--- src/rtl/id_pkg.sv ---
// Shared decode constants and types for the ID stage and its register file.
package id_pkg;

    localparam int unsigned NREG = 32;
    localparam int unsigned DW   = 32;
    localparam int unsigned AW   = 5;

    localparam logic [5:0] OP_RTYPE = 6'h00;
    localparam logic [5:0] OP_J     = 6'h02;
    localparam logic [5:0] OP_BEQ   = 6'h04;
    localparam logic [5:0] OP_BNE   = 6'h05;
    localparam logic [5:0] OP_ADDI  = 6'h08;

    localparam logic [5:0] FN_ADD = 6'h20;
    localparam logic [5:0] FN_SUB = 6'h22;
    localparam logic [5:0] FN_AND = 6'h24;
    localparam logic [5:0] FN_OR  = 6'h25;
    localparam logic [5:0] FN_SLT = 6'h2A;

    typedef enum logic [2:0] {
        ALU_ADD = 3'd0,
        ALU_SUB = 3'd1,
        ALU_AND = 3'd2,
        ALU_OR  = 3'd3,
        ALU_SLT = 3'd4
    } alu_op_e;

    typedef enum logic [2:0] {
        BR_NONE   = 3'd0,
        BR_BRANCH = 3'd1,
        BR_JUMP   = 3'd2
    } br_ctr_e;

    typedef enum logic {
        ST_NORMAL = 1'b0,
        ST_SQUASH = 1'b1
    } id_state_e;

    // ID/EX pipeline register payload
    typedef struct packed {
        logic          valid;
        alu_op_e       alu_op;
        logic [DW-1:0] rs_data;
        logic [DW-1:0] rt_data;
        logic [AW-1:0] rd;
        logic          reg_write;
        logic          illegal;
    } de_payload_t;

    function automatic logic [DW-1:0] sext16(input logic [15:0] imm);
        return {{(DW-16){imm[15]}}, imm};
    endfunction

endpackage

--- src/rtl/reg_file.sv ---
// 32-entry register file: two read ports, one write port, write-through bypass, r0 reads zero.
module reg_file
    import id_pkg::*;
(
    input  logic          clk,
    input  logic          rst,
    input  logic [AW-1:0] ra1,
    input  logic [AW-1:0] ra2,
    output logic [DW-1:0] rd1,
    output logic [DW-1:0] rd2,
    input  logic          we,
    input  logic [AW-1:0] wa,
    input  logic [DW-1:0] wd
);

    logic [DW-1:0] regs [0:NREG-1];
    logic          wr_en;

    assign wr_en = we && (wa != '0);

    always_ff @(posedge clk or negedge rst) begin
        if (!rst) begin
            for (int i = 0; i < NREG; i++) begin
                regs[i] <= '0;
            end
        end else if (wr_en) begin
            regs[wa] <= wd;
        end
    end

    // A same-cycle write wins over the stored value
    always_comb begin
        rd1 = regs[ra1];
        if (ra1 == '0) begin
            rd1 = '0;
        end else if (wr_en && (wa == ra1)) begin
            rd1 = wd;
        end
    end

    always_comb begin
        rd2 = regs[ra2];
        if (ra2 == '0) begin
            rd2 = '0;
        end else if (wr_en && (wa == ra2)) begin
            rd2 = wd;
        end
    end

endmodule

--- src/rtl/instruction_decode.sv ---
// ID stage: decodes IR, reads operands, resolves beq/bne/j and squashes the wrong-path slot.
module instruction_decode
    import id_pkg::*;
(
    input  logic          clk,
    input  logic          rst,
    input  logic [DW-1:0] PC,
    input  logic [DW-1:0] IR,
    input  logic [2:0]    FD_BranchCtr,
    input  logic          WB_RegWrite,
    input  logic [AW-1:0] WB_Rd,
    input  logic [DW-1:0] WB_Data,
    output logic [2:0]    BranchCtr,
    output logic [DW-1:0] BranchAddr,
    output logic          DE_Valid,
    output logic [2:0]    DE_AluOp,
    output logic [DW-1:0] DE_RsData,
    output logic [DW-1:0] DE_RtData,
    output logic [AW-1:0] DE_Rd,
    output logic          DE_RegWrite,
    output logic          DE_Illegal
);

    id_state_e     state_q, state_nxt;
    br_ctr_e       br_ctr_q, br_ctr_nxt;
    logic [DW-1:0] br_addr_q, br_addr_nxt;
    de_payload_t   de_q, de_nxt;

    logic [5:0]    opcode, funct;
    logic [AW-1:0] rs_idx, rt_idx, rd_idx;
    logic [DW-1:0] rs_val, rt_val, imm_ext, br_target, jump_target;
    logic [4:0]    unused_shamt;

    assign opcode       = IR[31:26];
    assign rs_idx       = IR[25:21];
    assign rt_idx       = IR[20:16];
    assign rd_idx       = IR[15:11];
    assign unused_shamt = IR[10:6];
    assign funct        = IR[5:0];
    assign imm_ext      = sext16(IR[15:0]);
    assign br_target    = PC + (imm_ext << 2);
    assign jump_target  = {PC[31:28], IR[25:0], 2'b00};

    reg_file u_reg_file (
        .clk (clk),
        .rst (rst),
        .ra1 (rs_idx),
        .ra2 (rt_idx),
        .rd1 (rs_val),
        .rd2 (rt_val),
        .we  (WB_RegWrite),
        .wa  (WB_Rd),
        .wd  (WB_Data)
    );

    always_ff @(posedge clk or negedge rst) begin
        if (!rst) begin
            state_q   <= ST_NORMAL;
            br_ctr_q  <= BR_NONE;
            br_addr_q <= '0;
            de_q      <= '0;
        end else begin
            state_q   <= state_nxt;
            br_ctr_q  <= br_ctr_nxt;
            br_addr_q <= br_addr_nxt;
            de_q      <= de_nxt;
        end
    end

    // Decode, redirect resolution and squash control
    always_comb begin
        state_nxt      = state_q;
        br_ctr_nxt     = BR_NONE;
        br_addr_nxt    = br_addr_q;
        de_nxt         = '0;
        de_nxt.valid   = 1'b1;
        de_nxt.alu_op  = ALU_ADD;
        de_nxt.rs_data = rs_val;
        de_nxt.rt_data = rt_val;

        if (IR != '0) begin
            case (opcode)
                OP_RTYPE: begin
                    de_nxt.rd        = rd_idx;
                    de_nxt.reg_write = 1'b1;
                    case (funct)
                        FN_ADD:  de_nxt.alu_op = ALU_ADD;
                        FN_SUB:  de_nxt.alu_op = ALU_SUB;
                        FN_AND:  de_nxt.alu_op = ALU_AND;
                        FN_OR:   de_nxt.alu_op = ALU_OR;
                        FN_SLT:  de_nxt.alu_op = ALU_SLT;
                        default: begin
                            de_nxt.rd        = '0;
                            de_nxt.reg_write = 1'b0;
                            de_nxt.illegal   = 1'b1;
                        end
                    endcase
                end
                OP_ADDI: begin
                    de_nxt.rt_data   = imm_ext;
                    de_nxt.rd        = rt_idx;
                    de_nxt.reg_write = 1'b1;
                end
                OP_BEQ, OP_BNE: begin
                    if ((rs_val == rt_val) == (opcode == OP_BEQ)) begin
                        br_ctr_nxt  = BR_BRANCH;
                        br_addr_nxt = br_target;
                    end
                end
                OP_J: begin
                    br_ctr_nxt  = BR_JUMP;
                    br_addr_nxt = jump_target;
                end
                default: de_nxt.illegal = 1'b1;
            endcase
        end

        // The slot after a redirect is the sequential wrong-path word
        if (state_q == ST_SQUASH) begin
            de_nxt.valid     = 1'b0;
            de_nxt.reg_write = 1'b0;
            de_nxt.illegal   = 1'b0;
            br_ctr_nxt       = BR_NONE;
            br_addr_nxt      = br_addr_q;
            state_nxt        = ST_NORMAL;
        end else if (br_ctr_nxt != BR_NONE) begin
            state_nxt = ST_SQUASH;
        end
    end

    assign BranchCtr   = br_ctr_q;
    assign BranchAddr  = br_addr_q;
    assign DE_Valid    = de_q.valid;
    assign DE_AluOp    = de_q.alu_op;
    assign DE_RsData   = de_q.rs_data;
    assign DE_RtData   = de_q.rt_data;
    assign DE_Rd       = de_q.rd;
    assign DE_RegWrite = de_q.reg_write;
    assign DE_Illegal  = de_q.illegal;

    // Fetch must echo the redirect it saw one cycle earlier
    logic [2:0] prev_branch_ctr;

    always_ff @(posedge clk or negedge rst) begin
        if (!rst) begin
            prev_branch_ctr <= '0;
        end else begin
            prev_branch_ctr <= BranchCtr;
        end
    end

    fd_echo_a: assert property (@(posedge clk) disable iff (!rst) FD_BranchCtr == prev_branch_ctr);

endmodule

--- config.mk ---
export PLATFORM = ihp-sg13g2
export DESIGN_NAME = instruction_decode
export DESIGN_NICKNAME = d
export VERILOG_FILES = /design/src/rtl/id_pkg.sv /design/src/rtl/reg_file.sv /design/src/rtl/instruction_decode.sv
export SDC_FILE = /design/constraint.sdc
export NUM_CORES = 2
export LEC_CHECK = 0
export BUFFER_PORTS_ARGS = -buffer_cell sg13g2_buf_2
export CAP_MARGIN = 10
export CORE_MARGIN = 25
export CORE_UTILIZATION = 60
export CTS_CLUSTER_SIZE = 6
export DETAILED_ROUTE_END_ITERATION = 6
export GPL_TIMING_DRIVEN = 1
export PLACE_DENSITY = 0.8
export SYNTH_ARGS = -nofsm -noshare
export SYNTH_HDL_FRONTEND = slang
export SYNTH_SLANG_ARGS = --single-unit
--- constraint.sdc ---
create_clock -name clk -period 3.2 [get_ports clk]
set_input_delay 0.32 -clock clk [delete_from_list [all_inputs] [get_ports clk]]
set_output_delay 0.32 -clock clk [all_outputs]
set_load 0.005 [all_outputs]
; ---- After elaboration in Yosys (flattened, before gate mapping)
; Cells that the tools add are included.
[totals]
inputBits = 107
ram_bits = 0
latchBits = 0
n_memories = 0
word_cells = 111
mem_bits_ro = 0
out_inout_bits = 110
regBits = 1135
[classes]
n_reduce_logical = 15
mul = 0
n_bitwise = 4
order_cmp = 4
n_eq_ne = 14
addsub = 1
muxes = 31
shifts = 0
div = 0
[op_table]
columns = operator, count
row1 = $bwmux W1024, 1
row2 = $mux W32, 11
row3 = $bmux W32 S5, 2
row4 = $demux W32 S5, 1
row5 = $pmux W32 S2, 1
row6 = $mux W39, 1
row7 = $add A32 B32 Y32, 1
row8 = $eq A32 B32 Y1, 1
row9 = $reduce_bool A32 Y1, 1
row10 = $eq A6 B6 Y1 const B, 5
row11 = $ge A6 B6 Y1 const B, 3
row12 = $not A5 Y6, 3
row13 = $eq A6 B3 Y1 const B, 2
row14 = $mux W3, 4
row15 = $pmux W3 S4, 1
row16 = $pmux W6 S2, 1
row17 = $eq A5 B5 Y1, 2
row18 = $logic_not A5 Y1, 2
row19 = $mux W7, 1
row20 = $eq A6 B2 Y1 const B, 1
row21 = $eq A6 B4 Y1 const B, 1
row22 = $logic_not A6 Y1, 1
row23 = $lt A6 B1 Y1 const B, 1
row24 = $reduce_bool A5 Y1, 1
row25 = 14 further kinds, 20

; ---- Longest topological paths before layout
[depth]
ltp_word = 14
mapped_depth = 19
mapped_depth_nobuf = 12

; ---- Hierarchy
; A second synthesis with hierarchy kept.
[unflattened]
cells_unflattened = 4770
area_unflattened_um2 = 110324.2
[by_module_without_submodules]
columns = mod, area_each_um2, seq_area_each_um2, cells_each, instances
row1 = reg_file, 99494.4, 48596.9, 4161, 1
row2 = instruction_decode, 10829.8, 5388.8, 609, 1

; ---- Least setup slack after synthesis
; Ideal clock, no wire load.
[synth_path]
path_kind = input to register
from = input port IR[18]
to = register br_addr_q[14] (netlist: BranchAddr[14])
setup_time_ns = 0.118
required_time_ns = 3.082
arrival_time_ns = 2.305
path_slack_ns = 0.777
path_buffers = 5
stages = 16
cell_sequence = buf_8 > buf_8 > buf_4 > mux4_1 > mux2_1 > mux4_1 > a21oi_1 > xor2_1 > nand2_1 > nor4_2 > nand4_1 > mux2_1 > nand3b_1 > buf_8 > buf_16 > mux2_1
[synth_between]
elab_chain_cells = 10
[synth_lines]
columns = item, line
row1 = "start, declared", instruction_decode.sv:8  ; input logic [DW-1:0] IR,
row2 = $not A5 Y6 (not written as such), reg_file.sv:42  ; rd2 = regs[ra2];
row3 = $bmux W32 S5, reg_file.sv:42
row4 = $mux W32 (not written as such) (2 in a row), reg_file.sv:42
row5 = $mux W32, reg_file.sv:45  ; end else if (wr_en && (wa == ra2)) begin
row6 = $mux W32, reg_file.sv:43  ; if (ra2 == '0) begin
row7 = $eq A32 B32 Y1, instruction_decode.sv:105  ; if ((rs_val == rt_val) == (opcode == OP_BEQ)) begin
row8 = $eq A1 B1 Y1, instruction_decode.sv:105
row9 = $ne A2 B2 Y1 (no source line), -
row10 = $reduce_and A4 Y1 (no source line) *, -
row11 = "end signal, assigned", instruction_decode.sv:65  ; br_addr_q <= br_addr_nxt;
row12 = "end, declared", instruction_decode.sv:26  ; logic [DW-1:0] br_addr_q, br_addr_nxt;
; Mark *: on every way between the ends. The rest lies on a longest branch, timed or not. The select of a mux whose other input is x is not followed.
; A chain may end at the register's enable or synchronous reset.

; ---- Final worst setup path
[layout_path]
from = input port IR[18]
to = register br_addr_q[17] (netlist: BranchAddr[17])
; The elaborated chain is that of the path after synthesis.

==> flow_summary.toml <==
[status]
status = "finished with violations"
violations = "fanout limit"

[layout]
post-route-util_pct = 69.2
final_cells = 5690
antenna_cells = 0
synthToLayoutAreaGrowth_pct = 14.8
fin_area_sq_um = 129000
nets = 5790
drive_gt1_share_pct = 15.0

[grt]
grt_pass1_vias = 46100
grt_max_degree = 17
grt-ovfl-total = 0
grt_usage_pct = 16.1
antenna_found_initial = 2
grt_pass1_wl_mm = 423

[placement]
dpl.cell_count = 5447
pre_cts_slack_ns = -0.474
dpl_cell_area_sq_um = 118000
place.gp.congestion = 0.574
io_buffer_count = 212
dpl.hpwl_mm = 220

[setup_path]
arrival_ns = 3.50
critPathKind = "primary input to register"
required_ns = 3.51
cpMostUsedCell = "buf_1"
path_cells = "buf_2 -> buf_8 -> or2_1 -> a221oi_1 -> buf_1 -> and2_1 -> buf_1 -> a21oi_1 -> a22oi_1 -> xnor2_1 -> nand3b_1 -> nor4_2 -> nand4_1 -> buf_4 -> mux2_1 -> nand3b_1 -> buf_2 -> buf_1 -> mux2_1"
critPathTopFamily = "simple AND/OR/NAND/NOR gates"
path_max_fanout = 8
endpoint_kind = "register"
rrSetupSlack_ns = 0.20
cp_num_buf_inv = 7
critPathSlowestCell = "buf_1"
critPathMaxStageDelay_ns = 0.30
cp-start-kind = "primary input"

[clocking]
ctsRootBufferMaster = "buf_16"
cts_tree = "built"
cts_buffers = 233
cts_setup_buffers = 0
clock_sinks = 1102
cts_max_path_buffers = 4
clkLatencyLatePin_ns = 0.43
htree_levels = 5
path_clk_slew_ns = 0.02

[timing]
fin_skew_ns = 0.0158
whs_ns = 0.114
worst_pin_slew_ns = 0.947
layout_setup_ws_ns = 0.00787
drv_fanout = 1
min_period_ns = 3.19
hold_viol = 0
max_clock_freq_ghz = 0.313
rsz0062_at_grt = "false"
finalSetupViolations = 0
min_period_over_period_pct = 99.8
report.final.slew_viol_count = 0
setup_tns_ns = 0
relSlewSlack_pct = 62.2

[synthesis]
syn_avg_cell_area_sq_um = 23.9
synth_top_cell_by_area = "dfrbpq_1"
synth-main-ff-cell = "dfrbpq_1"
ys_types = 38
netlist.area_leader.share_pct = 48.1
ys_ff_latch = 1102
synthTopCellsByCount = "1214 x mux2_1, 1102 x dfrbpq_1, 427 x mux4_1, 334 x buf_1, 212 x nand2_1"
syn_inst = 4701
ys_top_cells_by_area = "dfrbpq_1 48%, mux2_1 20%, mux4_1 14%, buf_1 2.2%, buf_8 1.9%"
synth_warnings = 1
syn_nets = 4808
ys_seq_area_share_pct = 48.1
syn_area_sq_um = 112000
synthMostInstantiatedCell = "mux2_1"

[power_and_ir_drop]
combPwrFrac_pct = 13.1
p_total_mw = 45.3
power.density_nw_per_um2 = 352
ir_drop_mv = 7.17
p_int_mw = 36.5
pwr-share-seq_pct = 52.1
swShare_pct = 19.4
switchingPower_mw = 8.77
leakage_nw = 4810
power_frac_clock_pct = 34.8

[drt]
first_pass_iters = 5
avgViaCountPerCell = 8.29
vias = 47200
wl_metal3_mm = 135
postRouteAntennaNets = 0
routedWlPerCell_um = 52.9
wl_mm = 301
wl_metal4_mm = 30.6
drc_errors = 0
drt-initial-drc-count = 4887
drt-metal2-wl_mm = 134

[worst_hold_path]
min_path_type = "primary input to register"

[die]
die_area_sq_um = 233000
ios = 217
coreArea_sq_um = 186000
rows = 114
nWellTaps = 0
die_w_um = 483
start_util_pct = 60.3
die_h_um = 483

[job]
cap_viol_max_count = 0
[cell usage in the layout, fill, tap and decap left out]
cell type         n
nor4_2            7
inv_1            70
and2_1           22
a22oi_1          62
mux2_1         1214
nor2b_2           1
xnor2_1          61
xor2_1           21
a21oi_2           4
buf_16          245
nor3_1           64
nand4_1          37
nor2b_1          33
buf_8           102
and3_1            9
buf_2           418
dfrbpq_1       1102
nand3_1          75
o21ai_1         195
a21oi_1          71
buf_1           738
tielo             1
nand3b_1         15
a221oi_1         58
or4_1             4
nand2b_1         93
nand2_1         212
mux4_1          427
nor4_1           43
inv_2             5
nand2_2           7
or3_1            11
or2_1            27
buf_4            65
a21o_1           23
nor2_2            1
nor2_1          143
and4_1            3
dlygate4sd3_1     1
[state kept, by name, summed over array words and instances, names as in the netlist, 2 cells and up]
signal,count
DE_AluOp,3
DE_RsData,32
BranchCtr,2
DE_RtData,32
BranchAddr,32
DE_Rd,5
u_reg_file.regs,992
[final cells by class]
type	count	area (sq um)
tie	1	7.26
inverter	74	410
fill	7117	57300
clock inverter	1	7.26
multi-input combinational	2943	50900
sequential	1102	54000
clock buffer	241	10900
timing repair buffer	1328	12700
[power by group through the flow]
stage / registers [mW] / logic [mW] / clock network (mW)
after floorplan: 23.1 / 4.08 / 0
after global placement: 23.4 / 5.60 / 0
after detailed placement: 23.6 / 5.72 / 0
after CTS: 23.5 / 5.84 / 15.6
after global routing: 23.8 / 6.25 / 16.2
final: 23.6 / 5.94 / 15.8
[repair_timing]
item / CTS / global route
endpoints found under the hold margin: 2 / 0
resized for setup: 0 / 3
setup endpoints to repair: 0 / 31
hold buffers: 1 / 0
[worst paths after layout]
| check | to | cells past startpoint | start |
|---|---|---|---|
| worst max-delay path | BranchAddr[17] | 19 | IR[18] |
| max in group asynchronous | u_reg_file.regs[883] | 6 | rst |
| worst min-delay path | DE_RtData[13] | 2 | IR[13] |
| worst max register to register | BranchAddr[17] | 16 | u_reg_file.regs[117] |
| worst min register to register | DE_Valid | 1 | state_q |
| min in group asynchronous | u_reg_file.regs[358] | 2 | rst |
[layer usage]
metal / track usage [%] / part of all wire [%]
Metal5: 0.144 / 0.65
Metal4: 2.49 / 10
Metal3: 25.9 / 45
Metal2: 37.2 / 44
[cell families (layout without fill, tap and decap cells)]
group / count (synthesis) / count (layout) / share of synthesized area (%)
AOI/OAI and AO/OA: 413 / 413 / 3.81
xor gates and xnor gates: 82 / 82 / 1.06
buffers and inverters: 655 / 1644 / 6.60
DFF: 1102 / 1102 / 48.1
muxes: 1641 / 1641 / 34.1
other: 1 / 1 / 0.00647
and+or+nand+nor: 807 / 807 / 6.31
Note: power is estimated with default switching activity, not from simulation.
